`config.mk`:
```
export PLATFORM = asap7
export DESIGN_NAME = sram_arbiter
export DESIGN_NICKNAME = d
export VERILOG_FILES = /design/src/rtl/sram_arbiter.sv
export SDC_FILE = /design/constraint.sdc
export NUM_CORES = 1
export LEC_CHECK = 0
export BUFFER_PORTS_ARGS = -buffer_cell BUFx4_ASAP7_75t_R
export CAP_MARGIN = 20
export CORE_MARGIN = 1
export CORE_UTILIZATION = 36
export CORNER = WC
export CTS_BUF_LIST = BUFx8_ASAP7_75t_R
export DETAILED_ROUTE_END_ITERATION = 7
export GPL_TIMING_DRIVEN = 1
export PLACE_DENSITY = 0.87
export SLEW_MARGIN = 0
export SYNTH_ARGS = -nofsm -noshare
export SYNTH_HDL_FRONTEND = slang
export SYNTH_SLANG_ARGS = --single-unit
```
`constraint.sdc`:
```
# times in ps, capacitances in fF
create_clock -name ACLK -period 696 [get_ports ACLK]
set_clock_uncertainty 5 [all_clocks]
set_input_delay 139.2 -clock ACLK [delete_from_list [all_inputs] [get_ports ACLK]]
set_output_delay 139.2 -clock ACLK [all_outputs]
set_load 2 [all_outputs]
```
`src/rtl/sram_arbiter.sv`:
```
// sram_arbiter: two-port arbiter in front of a single-port synchronous SRAM.
//
// Port 0 is the instruction side and port 1 is the data side. At most one port
// is granted per cycle. The grant is decided combinationally from the live
// request inputs and the registered arbitration state. A granted access drives
// the SRAM in the same cycle. Read data returns one cycle later on the port
// that issued the read.
//
// Ports
//   ACLK, ARESET       clock; synchronous active-high reset
//   reqN_i, weN_i      request and write select for port N (0 or 1)
//   addrN_i            word address for port N
//   wdataN_i, wstrbN_i write data and byte enables for port N
//   gntN_o             request of port N accepted this cycle
//   rvalidN_o          read data valid for port N
//   rdataN_o           read data for port N (0 when not valid)
//   CEB, WEB, A        SRAM chip enable (low), write enable (low), address
//   DI, BWEB           SRAM write data, bit write enable (low)
//   DO                 SRAM read data, valid one cycle after the read command
//
// Build option
//   SRAM_ARB_FIXED_PRIO_EN  port 1 wins every conflict and there is no
//                           round-robin pointer. The starvation guard still
//                           applies. Without the macro, conflicts are resolved
//                           round-robin.

module sram_arbiter #(
  parameter int unsigned ADDR_W   = 14,
  parameter int unsigned MAX_WAIT = 4
) (
  input  logic              ACLK,
  input  logic              ARESET,

  input  logic              req0_i,
  input  logic              we0_i,
  input  logic [ADDR_W-1:0] addr0_i,
  input  logic [31:0]       wdata0_i,
  input  logic [3:0]        wstrb0_i,

  input  logic              req1_i,
  input  logic              we1_i,
  input  logic [ADDR_W-1:0] addr1_i,
  input  logic [31:0]       wdata1_i,
  input  logic [3:0]        wstrb1_i,

  output logic              gnt0_o,
  output logic              gnt1_o,
  output logic              rvalid0_o,
  output logic              rvalid1_o,
  output logic [31:0]       rdata0_o,
  output logic [31:0]       rdata1_o,

  output logic              CEB,
  output logic              WEB,
  output logic [ADDR_W-1:0] A,
  output logic [31:0]       DI,
  output logic [31:0]       BWEB,
  input  logic [31:0]       DO
);

  localparam int unsigned WaitW = (MAX_WAIT < 1) ? 1 : $clog2(MAX_WAIT + 1);
  localparam logic [WaitW-1:0] WaitMax = WaitW'(MAX_WAIT);

  // Identifies the port that owns the read data arriving on DO this cycle.
  typedef enum logic [1:0] {
    TagNone,
    TagP0,
    TagP1
  } tag_e;

  tag_e             tag_q, tag_d;
  logic [WaitW-1:0] wait0_q, wait0_d;
  logic [WaitW-1:0] wait1_q, wait1_d;

  logic gnt0, gnt1, gnt_any;
  logic starve0, starve1;
  logic prefer0;  // on a plain conflict, 1 lets port 0 win

  // Starvation guard. A counter can only be at its limit if the port has
  // requested continuously, but the live request is still required.
  assign starve0 = req0_i && (wait0_q == WaitMax);
  assign starve1 = req1_i && (wait1_q == WaitMax);

`ifdef SRAM_ARB_FIXED_PRIO_EN
  assign prefer0 = 1'b0;
`else
  // Names the last winner: 1 means port 1. Reset to 1 so port 0 takes the
  // first conflict.
  logic last_q, last_d;
  assign prefer0 = last_q;

  always_comb begin
    last_d = last_q;
    if (gnt0) begin
      last_d = 1'b0;
    end else if (gnt1) begin
      last_d = 1'b1;
    end
  end

  always_ff @(posedge ACLK) begin
    if (ARESET) begin
      last_q <= 1'b1;
    end else begin
      last_q <= last_d;
    end
  end
`endif

  // Grant decision. Reset blocks all grants.
  always_comb begin
    gnt0 = 1'b0;
    gnt1 = 1'b0;
    if (!ARESET) begin
      if (starve0) begin
        gnt0 = 1'b1;  // also covers both counters at the limit
      end else if (starve1) begin
        gnt1 = 1'b1;
      end else if (req0_i && req1_i) begin
        gnt0 = prefer0;
        gnt1 = !prefer0;
      end else begin
        gnt0 = req0_i;
        gnt1 = req1_i;
      end
    end
  end

  assign gnt_any = gnt0 | gnt1;
  assign gnt0_o  = gnt0;
  assign gnt1_o  = gnt1;

  // SRAM command. Port 1 fields are used only when port 1 holds the grant.
  logic              sel_we;
  logic [3:0]        sel_strb;

  always_comb begin
    sel_we   = gnt1 ? we1_i    : we0_i;
    sel_strb = gnt1 ? wstrb1_i : wstrb0_i;
    A        = gnt1 ? addr1_i  : addr0_i;
    DI       = gnt1 ? wdata1_i : wdata0_i;
    CEB      = !gnt_any;
    WEB      = !(gnt_any && sel_we);
    BWEB     = '1;
    if (gnt_any && sel_we) begin
      for (int k = 0; k < 4; k++) begin
        BWEB[8*k +: 8] = {8{~sel_strb[k]}};
      end
    end
  end

  // Wait counters: count refused cycles while requesting and saturate at the
  // limit. Clear when the port is granted or stops requesting.
  always_comb begin
    wait0_d = wait0_q;
    if (!req0_i || gnt0) begin
      wait0_d = '0;
    end else if (wait0_q != WaitMax) begin
      wait0_d = wait0_q + WaitW'(1);
    end

    wait1_d = wait1_q;
    if (!req1_i || gnt1) begin
      wait1_d = '0;
    end else if (wait1_q != WaitMax) begin
      wait1_d = wait1_q + WaitW'(1);
    end
  end

  // The response tag loads on every cycle and is set only by a granted read.
  always_comb begin
    tag_d = TagNone;
    if (gnt0 && !we0_i) begin
      tag_d = TagP0;
    end else if (gnt1 && !we1_i) begin
      tag_d = TagP1;
    end
  end

  always_ff @(posedge ACLK) begin
    if (ARESET) begin
      tag_q   <= TagNone;
      wait0_q <= '0;
      wait1_q <= '0;
    end else begin
      tag_q   <= tag_d;
      wait0_q <= wait0_d;
      wait1_q <= wait1_d;
    end
  end

  // The tag still holds a read issued just before reset asserted. Gating with
  // ARESET drops that response.
  always_comb begin
    rvalid0_o = (tag_q == TagP0) && !ARESET;
    rvalid1_o = (tag_q == TagP1) && !ARESET;
    rdata0_o  = rvalid0_o ? DO : 32'h0;
    rdata1_o  = rvalid1_o ? DO : 32'h0;
  end

endmodule
```
* Word-level counts from Yosys, hierarchy flattened
Cells that the tools add are included.
** Storage, ports and cells
- Bits in registers :: 9
- Input port bits :: 138
- Word-level logic and storage cells :: 59
** Cells by class
- Add/subtract/negate cells :: 2
- Eq/ne operators :: 6
- Mux-type cells :: 19
- Bitwise logic cells :: 5
- Reductions and logical operators :: 22
** Operator list (number)
- 2-to-1 mux 32 bit :: 4
- 2-to-1 mux 14 bit :: 1
- 2-to-1 mux 1 bit :: 12
- logical AND 1 bit :: 8
- logical NOT 1 bit :: 8
- adder 3 x 1 -> 3 bit (second input constant) :: 2
- == test 3 bit (second input constant) :: 2
- != test 3 bit (second input constant) :: 2
- OR reduction 2 bit :: 3
- 2-to-1 mux 4 bit :: 1
- NOT 1 bit :: 4
- == test 2 x 1 -> 1 bit (second input constant) :: 1
- == test 2 bit (second input constant) :: 1
- logical OR 1 bit :: 2
- 2-to-1 mux 2 bit :: 1
- nonzero test 2 bit :: 1
- bitwise OR 1 bit :: 1

* Longest topological paths before layout
Gate-level depths: netlist of the first run.
- Word-level depth :: 8
- Gate-level depth with buffers :: 8

* Least setup slack after synthesis of the first run
No wires, ideal clock.
- Path kind :: in2out
- From :: input port req0_i
- To :: output port BWEB[10]
- Arrival time :: 439.7 ps
- Required time :: 551.8 ps
- Slack :: 112.1 ps
- Cell stages on the path :: 6
- Path buffers :: 2
- Path through :: AND4x1 AO211x2 BUFx2 AND3x1 NOR2x2 BUFx2
** On the way
- Word-level cells in the longest chain between the ends :: 8
- Elaborated cells between the ends (all ways) :: 16
- Classes of those cells :: mux (11); bitwise (2); reduce/logical (3)
** RTL lines
- start: declaration :: line 34 : input logic req0_i,
- logical AND 1 bit :: line 119 : end else if (req0_i && req1_i) begin
- 2-to-1 mux 1 bit :: line 119
- 2-to-1 mux 1 bit :: line 117 : end else if (starve1) begin
- 2-to-1 mux 1 bit :: line 115 : if (starve0) begin
- 2-to-1 mux 1 bit :: line 114 : if (!ARESET) begin
- bitwise OR 1 bit, or another cell as far along :: line 129 : assign gnt_any = gnt0 | gnt1;
- logical AND 1 bit / NOT 1 bit (equally long branches) :: line 145, 147
- 2-to-1 mux 32 bit * :: line 145 : if (gnt_any && sel_we) begin
- end: declaration :: line 57 : output logic [31:0] BWEB,
Every way passes the cells marked *; elsewhere a longest branch is shown, timed or not.

* Worst setup path after layout of the first run
- From :: register wait0_q[2]
- To :: output port BWEB[2]
** On the way
- Word-level cells in the longest chain between the ends :: 7
- Elaborated cells between the ends (all ways) :: 12
- Classes of those cells :: eq/ne (1); mux (7); bitwise (2); reduce/logical (2)
** RTL lines
- start: declaration :: line 72 : logic [WaitW-1:0] wait0_q, wait0_d;
- start signal: assignment :: line 187 : wait0_q <= wait0_d;
- == test 3 bit * :: line 81 : assign starve0 = req0_i && (wait0_q == WaitMax);
- logical AND 1 bit * :: line 81
- 2-to-1 mux 1 bit :: line 115
- 2-to-1 mux 1 bit :: line 114
- bitwise OR 1 bit, or another cell as far along :: line 129
- logical AND 1 bit / NOT 1 bit (equally long branches) :: line 145, 147
- 2-to-1 mux 32 bit * :: line 145
Marked as above.

==> flow_metrics.py, run 1 <==
metrics = {
    "run_status": {
        "outcome": "completed",
    },
    "synth": {
        "synth_compound_area_frac": 0.2072,
        "async_reset_ff_frac": 0,
        "synth_top_cell_by_area": "AND2x2",
        "synthCells": 264,
        "synthFlopType": "DFFHQNx1",
        "syn_nets": 402,
        "synth-seq-cells": 9,
        "yosysMostFrequentCell": "AND2x2",
        "syn_area_sq_um": 28.64,
        "yosys_warnings": 1,
        "synth_adder_area_share": 0,
        "ys_seq_area_frac": 0.09165,
        "yosys-top-cells-area": "AND2x2, AND2x4, AO21x2, BUFx2, DFFHQNx1",
        "synthXorXnorAreaFrac": 0.01120,
        "synth_comb_area_leader": "simple AND/OR/NAND/NOR gates",
        "synth_commonest_cells": "AND2x2, AO21x2, BUFx2, AND2x4, DFFHQNx1",
        "synth_top_area_frac": 0.2322,
        "synth-simple-area-share": 0.5224,
        "avgSynthCellArea_sq_um": 0.1085,
        "synth_cell_types": 24,
    },
    "sta": {
        "final.min_clock_period_ps": 657.6,
        "rsz0062_at_grt": "no",
        "setup_viol": 0,
        "drv_slew": 0,
        "fmax_mhz": 1521,
        "fin_crit_sh": 0.9449,
        "finalHoldViolations": 0,
        "setup_tns_ps": 0,
        "slew_headroom": 0.6168,
        "worst_pin_slew_ps": 122.6,
    },
    "place": {
        "dpl_cell_area_sq_um": 55.68,
        "portBuffers": 285,
        "dp_hpwl_um": 1053,
        "routabilityCongestion": 0.5818,
        "placed_cells": 571,
    },
    "floorplan": {
        "die_w_um": 10.92,
        "start_util": 0.3742,
        "die_h_um": 10.92,
        "dieArea_sq_um": 119.2,
        "core_sq_um": 76.52,
        "pin_count": 286,
        "rows": 32,
    },
    "pwr": {
        "p_leak_nw": 1120,
        "ir_worst_vdd_mv": 0.5838,
        "p_per_area_nw_per_um2": 1504,
    },
    "detailed_routing": {
        "drt.antenna.violating_nets": 0,
        "drt_iter0_drc": 78,
        "route.detailed.drc": 0,
        "wire_per_inst_um": 2.030,
        "dr.pass1.iters": 3,
        "routed-via-count": 3285,
        "wirelength_um": 1167,
        "via_per_inst": 5.713,
    },
    "grt": {
        "grtUsageTotal": 0.1166,
        "grt_pass1_wl_um": 1780,
        "grt_pass1_vias": 3441,
        "grt.overflow.total": 0,
        "grt_max_degree": 56,
    },
    "cts": {
        "cts-buffers-inserted": 3,
        "ctsHoldBuffers": 0,
        "insertion_delay_ps": 59,
        "cts.sinks": 9,
        "clock-root-buffer": "BUFx8",
        "clk_pin_slew_ps": 16,
        "post-cts-setup-buffers": 0,
        "h-tree-depth": 1,
        "post_cts_resize_count": 0,
        "cts_tree": "done",
        "clock_path_buffers": 2,
    },
    "flow_run": {
        "maxCapViolations": 0,
    },
    "finish": {
        "diodes": 0,
        "drive_gt1_frac": 0.9041,
        "syn2layout_area_growth_pct": 96.44,
        "final_cells": 575,
        "nets": 650,
        "post-route-cell-area_sq_um": 56.25,
    },
    "setup_path": {
        "critPathKind": "reg2out",
        "critPathRequiredTime_ps": 552,
        "start_kind": "flip-flop",
        "endpoint_kind": "output port",
        "crit_arrival_ps": 513,
        "path_max_fanout": 52,
    },
    "min_path": {
        "hp-class": "in2reg",
    },
}
[final cells by class]
cell class | count | area [sq um]
sequential | 9 | 2.624
clock inverter | 1 | 0.04374
multi-input combinational | 200 | 21.21
clock buffer | 3 | 0.5249
timing repair buffer | 288 | 29.41
inverter | 10 | 0.5686
tap | 64 | 1.866
fill | 413 | 20.27
[flip-flops by register name (all words and copies together), names as in the netlist]
name / cells
last_q: 1
tag_q: 2
wait1_q: 3
wait0_q: 3
[metrics by stage]
stage	hold slack, ps	worst slack (ps)	util	power, mW
finish	104.1	38.38	0.7351	0.08462
global route	106.3	19.61	0.7351	0.08751
CTS	104.4	32.75	0.7351	0.08535
detailed placement	104.3	37.71	0.7277	0.06938
global placement	102.3	48.23	0.7277	0.06893
floorplan	97.78	112.1	-	0.03816
[power by group]
group          internal [mW]  switching [mW]  total (mW)
clock                 0.0116         0.00430      0.0159
sequential            0.0125        0.000314      0.0129
combinational         0.0360          0.0188      0.0559
[layer usage]
metal  share of wire  track usage  wire, um
M2              0.31       0.2110       361
M3              0.41       0.2171       482
M4              0.17      0.08091       199
M5              0.11      0.06771       124
M6                 0            0         0
M7                 0            0         0
[worst max-delay path, stage by stage (launching register included)]
cell,delay [ps]
DFFHQNx1,96
INVx2,24
AND4x1,58
AO211x2,62
BUFx6f,61
AND3x1,63
NOR2x2,30
BUFx4,49
[worst paths after layout]
kind / slack [ps] / end / start / cells past startpoint
min reg2reg: 106 / wait0_q[0] / wait0_q[0] / 1
max: 38 / BWEB[2] / wait0_q[2] / 7
min: 104 / tag_q[0] / ARESET / 2
max reg2reg: 318 / wait0_q[2] / wait1_q[0] / 5
[layout by cell type (no fill, tap or decap), drive strengths merged]
cell	Yosys	final
XOR2	2	2
INV	10	11
NOR3	1	1
OR3	3	3
OAI21	2	2
NOR2	7	7
AND3	8	8
AOI21	3	3
OA21	2	2
AO211	1	1
BUF	45	291
NAND2	2	2
OA211	1	1
AO21	48	48
AND4	7	7
DFFHQN	9	9
AND2	113	113
[cells by family (layout without fill, tap and decap cells)]
kind of cell,Yosys count,count (layout)
AOI/OAI and AO/OA,57,57
buffers and inverters,55,302
DFF,9,9
xor gates and xnor gates,2,2
and+or+nand+nor,141,141
No activity file was read; power rests on OpenSTA's default activity.
==> run 2, diff against run 1 <==
--- a/config.mk
+++ b/config.mk
@@ -13,6 +13,7 @@
 export CTS_BUF_LIST = BUFx8_ASAP7_75t_R
 export DETAILED_ROUTE_END_ITERATION = 7
 export GPL_TIMING_DRIVEN = 1
+export MAX_ROUTING_LAYER = M5
 export PLACE_DENSITY = 0.87
 export SLEW_MARGIN = 0
 export SYNTH_ARGS = -nofsm -noshare
==> flow_metrics.py, run 2 (synthesis gave the netlist of run 1 again) <==
metrics = {
    "run_status": {
        "outcome": "completed",
    },
    "sta": {
        "setup_tns_ps": 0,
        "setup_viol": 0,
        "worst_pin_slew_ps": 130.4,
        "rsz0062_at_grt": "no",
        "fmax_mhz": 1536,
        "fin_crit_sh": 0.9356,
        "drv_slew": 0,
        "final.min_clock_period_ps": 651.2,
        "finalHoldViolations": 0,
        "slew_headroom": 0.5924,
    },
    "floorplan": {
        "rows": 32,
        "core_sq_um": 76.52,
        "dieArea_sq_um": 119.2,
        "die_h_um": 10.92,
        "die_w_um": 10.92,
        "pin_count": 286,
        "start_util": 0.3742,
    },
    "pwr": {
        "p_sw_frac": 0.2769,
        "p_per_area_nw_per_um2": 1505,
        "p_int_mw": 0.06011,
        "power.share.clock": 0.187,
        "p_leak_nw": 1120,
        "power.switching_mw": 0.02345,
        "p_comb_frac": 0.661,
        "seq_power_share": 0.152,
        "ir_worst_vdd_mv": 0.5389,
    },
    "detailed_routing": {
        "drt_iter0_drc": 61,
        "drt.antenna.violating_nets": 0,
        "wirelength_um": 1157,
        "wire_per_inst_um": 2.012,
        "route.detailed.drc": 0,
        "routed-via-count": 3242,
        "dr.pass1.iters": 2,
        "via_per_inst": 5.638,
    },
    "min_path": {
        "hp-class": "reg2reg",
    },
    "cts": {
        "cts_tree": "done",
        "h-tree-depth": 1,
        "clock_path_buffers": 2,
        "clock-root-buffer": "BUFx8",
        "clk_pin_slew_ps": 15,
        "insertion_delay_ps": 59,
        "post_cts_resize_count": 0,
        "ctsHoldBuffers": 0,
        "post-cts-setup-buffers": 0,
        "cts-buffers-inserted": 3,
        "cts.sinks": 9,
    },
    "setup_path": {
        "cp_common_cell": "BUFx4",
        "cpPeakStageDelay_ps": 64,
        "endpoint_kind": "output port",
        "start_kind": "input pin",
        "critPathRequiredTime_ps": 552,
        "crit_arrival_ps": 507,
        "crit_chain": "BUFx4 > INVx1 > AOI21x1 > AO211x2 > BUFx6f > AND3x1 > NOR2x2 > BUFx4",
        "critPathKind": "in2out",
        "cp_slowest_cell": "AO211x2",
        "path_max_fanout": 52,
    },
    "finish": {
        "top_regs": "wait0_q (3), wait1_q (3), tag_q (2)",
        "most-common-layout-cells": "BUFx4, AND2x2, AO21x2",
        "drive_gt1_frac": 0.9041,
        "regArea_sq_um": 2.624,
        "nFillCells": 419,
        "syn2layout_area_growth_pct": 96.44,
        "multi_input_area_sq_um": 21.21,
        "final_common_cell": "BUFx4",
        "diodes": 0,
        "nets": 650,
        "final_util": 0.7351,
    },
    "place": {
        "portBuffers": 285,
        "dp_hpwl_um": 1046,
        "routabilityCongestion": 0.6123,
    },
    "grt": {
        "grt.overflow.total": 0,
        "grt_pass1_vias": 3442,
        "grt_max_degree": 56,
        "grtUsageTotal": 0.1500,
        "grt_pass1_wl_um": 1748,
    },
    "flow_run": {
        "maxCapViolations": 0,
    },
}
==> run 2: cell counts in the layout (fill, tap and decap cells not counted) <==
No cell type changed its count.
==> run 2: final cells by class <==
class | instances | share of cell area
Clock buffer | 3 | 0.009331
Clock inverter | 1 | 0.0007776
Inverter | 10 | 0.01011
Multi-Input combinational cell | 200 | 0.3771
Sequential cell | 9 | 0.04666
Tap cell | 64 | 0.03318
Timing Repair Buffer | 288 | 0.5228
==> run 2: power groups by stage <==
stage	clock network [mW]	registers (mW)	logic (mW)
after detailed placement	0	0.0132	0.0562
after floorplan	0	0.0131	0.0250
after CTS	0.0160	0.0129	0.0564
after global placement	0	0.0132	0.0558
final	0.0159	0.0129	0.0560
after global routing	0.0166	0.0129	0.0580
==> run 2: critical path, delay by kind of cell <==
family	cells	cell delay [ps]
AO/OA/AOI/OAI	2	96
buffers and inverters	4	169
AND/OR/NAND/NOR	2	94
==> run 2: final timing paths <==
| check | start | end | slack (ps) | depth (start not counted) |
|---|---|---|---|---|
| worst min register to register | wait0_q[0] | wait0_q[0] | 104 | 1 |
| worst max-delay path | req0_i | BWEB[6] | 45 | 8 |
| worst min-delay path | wait0_q[0] | wait0_q[0] | 104 | 1 |
| worst max register to register | wait1_q[1] | wait0_q[2] | 321 | 5 |
==> run 2: stage by stage <==
step                      total power, mW  std cells  area, sq um  hold slack [ps]  setup slack (ps)
final                             0.08468        575        56.25            104.1             44.82
after global routing              0.08751        575        56.25            105.5             28.27
after CTS                         0.08526        575        56.25            103.1             38.07
after detailed placement          0.06938        571        55.68            103.0             41.87
after global placement            0.06894        571        55.68            102.4             48.27
after floorplan                   0.03816        264        28.64            97.78             112.1
==> run 2: metal layers <==
layer  routed length (um)  track usage  vias up
M7                      0            -        -
M6                      0            -        0
M5                    140      0.07847        0
M4                    155      0.05817      142
M3                    460       0.2048      332
M2                    401       0.2300     1453
M1                      -            -     1315
==> run 3, diff against run 2 <==
==> constraint.sdc (replaced) <==
# times in ps, capacitances in fF
create_clock -name ACLK -period 696 [get_ports ACLK]
set_clock_uncertainty 5 [all_clocks]
set_input_delay 69.6 -clock ACLK [delete_from_list [all_inputs] [get_ports ACLK]]
set_output_delay 69.6 -clock ACLK [all_outputs]
set_load 2 [all_outputs]
==> flow_metrics.py, run 3 (synthesis gave the netlist of run 1 again) <==
metrics = {
    "sta": {
        "fmax_mhz": 1671,
        "finalHoldViolations": 0,
        "worst_pin_slew_ps": 137.8,
        "hold_ws_ps": 34.45,
        "slew_headroom": 0.5693,
        "fin_crit_sh": 0.8601,
        "drv_slew": 0,
        "setup_tns_ps": 0,
        "setup_viol": 0,
        "rsz0062_at_grt": "no",
        "final.min_clock_period_ps": 598.6,
    },
    "floorplan": {
        "core_sq_um": 76.52,
        "dieArea_sq_um": 119.2,
        "die_h_um": 10.92,
        "start_util": 0.3742,
        "pin_count": 286,
        "rows": 32,
        "die_w_um": 10.92,
    },
    "setup_path": {
        "critPathLaunch": "wait0_q[2]",
        "critPathRequiredTime_ps": 621,
        "ff2ff_path_depth": 5,
        "crit_chain": "INVx2 > AND4x1 > AO211x2 > BUFx5 > AND3x1 > NOR2x2 > BUFx4",
        "start_kind": "flip-flop",
        "endpoint_kind": "output port",
        "cpPeakStageDelay_ps": 95,
        "r2r_start": "wait1_q[0]",
        "critPathKind": "reg2out",
        "regToRegEndpoint": "wait0_q[0]",
        "crit_arrival_ps": 524,
        "path_max_fanout": 52,
        "regToRegSetupSlack_ps": 325,
        "cp_slowest_cell": "DFFHQNx1",
    },
    "finish": {
        "syn2layout_area_growth_pct": 96.23,
        "top_regs": "wait0_q (3), wait1_q (3), tag_q (2)",
        "nFillCells": 402,
        "regArea_sq_um": 2.624,
        "nets": 650,
        "final_common_cell": "BUFx4",
        "final_util": 0.7344,
        "multi_input_area_sq_um": 21.21,
        "most-common-layout-cells": "BUFx4, AND2x2, AO21x2",
        "drive_gt1_frac": 0.9041,
        "diodes": 0,
        "final_cells": 575,
    },
    "detailed_routing": {
        "routed-via-count": 3325,
        "drt.antenna.violating_nets": 0,
        "route.detailed.drc": 0,
        "via_per_inst": 5.783,
        "wl_m2_um": 394,
        "wl_m3_um": 471,
        "wl_m4_um": 165,
        "wirelength_um": 1163,
        "wire_per_inst_um": 2.023,
        "drt_iter0_drc": 45,
        "dr.pass1.iters": 2,
    },
    "pwr": {
        "p_per_area_nw_per_um2": 1504,
        "ir_worst_vdd_mv": 0.6165,
        "finalPower_mw": 0.08454,
        "p_leak_nw": 1117,
    },
    "min_path": {
        "min-delay-start": "ARESET",
        "hp-class": "in2reg",
        "min_to": "tag_q[0]",
        "hold_depth": 2,
    },
    "cts": {
        "clock_path_buffers": 2,
        "h-tree-depth": 1,
        "clock-root-buffer": "BUFx8",
        "ctsHoldBuffers": 0,
        "cts.sinks": 9,
        "clk_pin_slew_ps": 16,
        "cts-buffers-inserted": 3,
        "cts_tree": "done",
        "post-cts-setup-buffers": 0,
        "insertion_delay_ps": 59,
        "post_cts_resize_count": 0,
    },
    "grt": {
        "grtUsageTotal": 0.1495,
        "grt_pass1_wl_um": 1753,
        "grt_pass1_vias": 3435,
        "grt_max_degree": 56,
        "grt.overflow.total": 0,
    },
    "run_status": {
        "outcome": "completed",
    },
    "place": {
        "placed_cells": 571,
        "routabilityCongestion": 0.6222,
        "dp_hpwl_um": 1051,
        "portBuffers": 285,
    },
    "flow_run": {
        "maxCapViolations": 0,
    },
}
run 3: worst max path at each step:
stage / slack [ps] / end
floorplan: 208 / BWEB[10]
global placement: 164 / BWEB[2]
detailed placement: 159 / BWEB[25]
CTS: 92 / BWEB[25]
global route: 79 / BWEB[25]
finish: 97 / BWEB[25]
run 3: worst max-delay path: cells and delay by family (launching register included):
family,cells,cell delay (ps)
AOI/OAI and AO/OA,1,59
buffers and inverters,3,150
and+or+nand+nor,3,154
DFF,1,95
run 3: layout make-up:
cell class / instances / share of cell area
Multi-Input combinational cell: 200 / 0.3775
Timing Repair Buffer: 288 / 0.5223
Clock inverter: 1 / 0.0007784
Clock buffer: 3 / 0.009341
Sequential cell: 9 / 0.04670
Tap cell: 64 / 0.03321
Inverter: 10 / 0.01012
run 3: metrics by stage:
step,setup slack [ps],instance area [sq um]
2_1_floorplan,207.8,28.64
3_3_place_gp,163.7,55.62
3_5_place_dp,158.8,55.62
4_1_cts,91.70,56.19
5_1_grt,79.27,56.19
6_report,97.38,56.19
run 3: layer usage:
metal  global-route usage  vias up  share of wire
M1                      -     1315              -
M2                 0.2296     1513           0.34
M3                 0.2107      362           0.40
M4                0.05450      135           0.14
M5                0.07222        0           0.11
M6                      -        0              0
M7                      -        -              0
run 3: where the power goes:
group | total, mW | leakage, nW | internal (mW) | switching [mW]
sequential | 0.0129 | 23.9 | 0.0125 | 0.000307
combinational | 0.0558 | 1080 | 0.0359 | 0.0188
clock | 0.0159 | 10.3 | 0.0116 | 0.00427
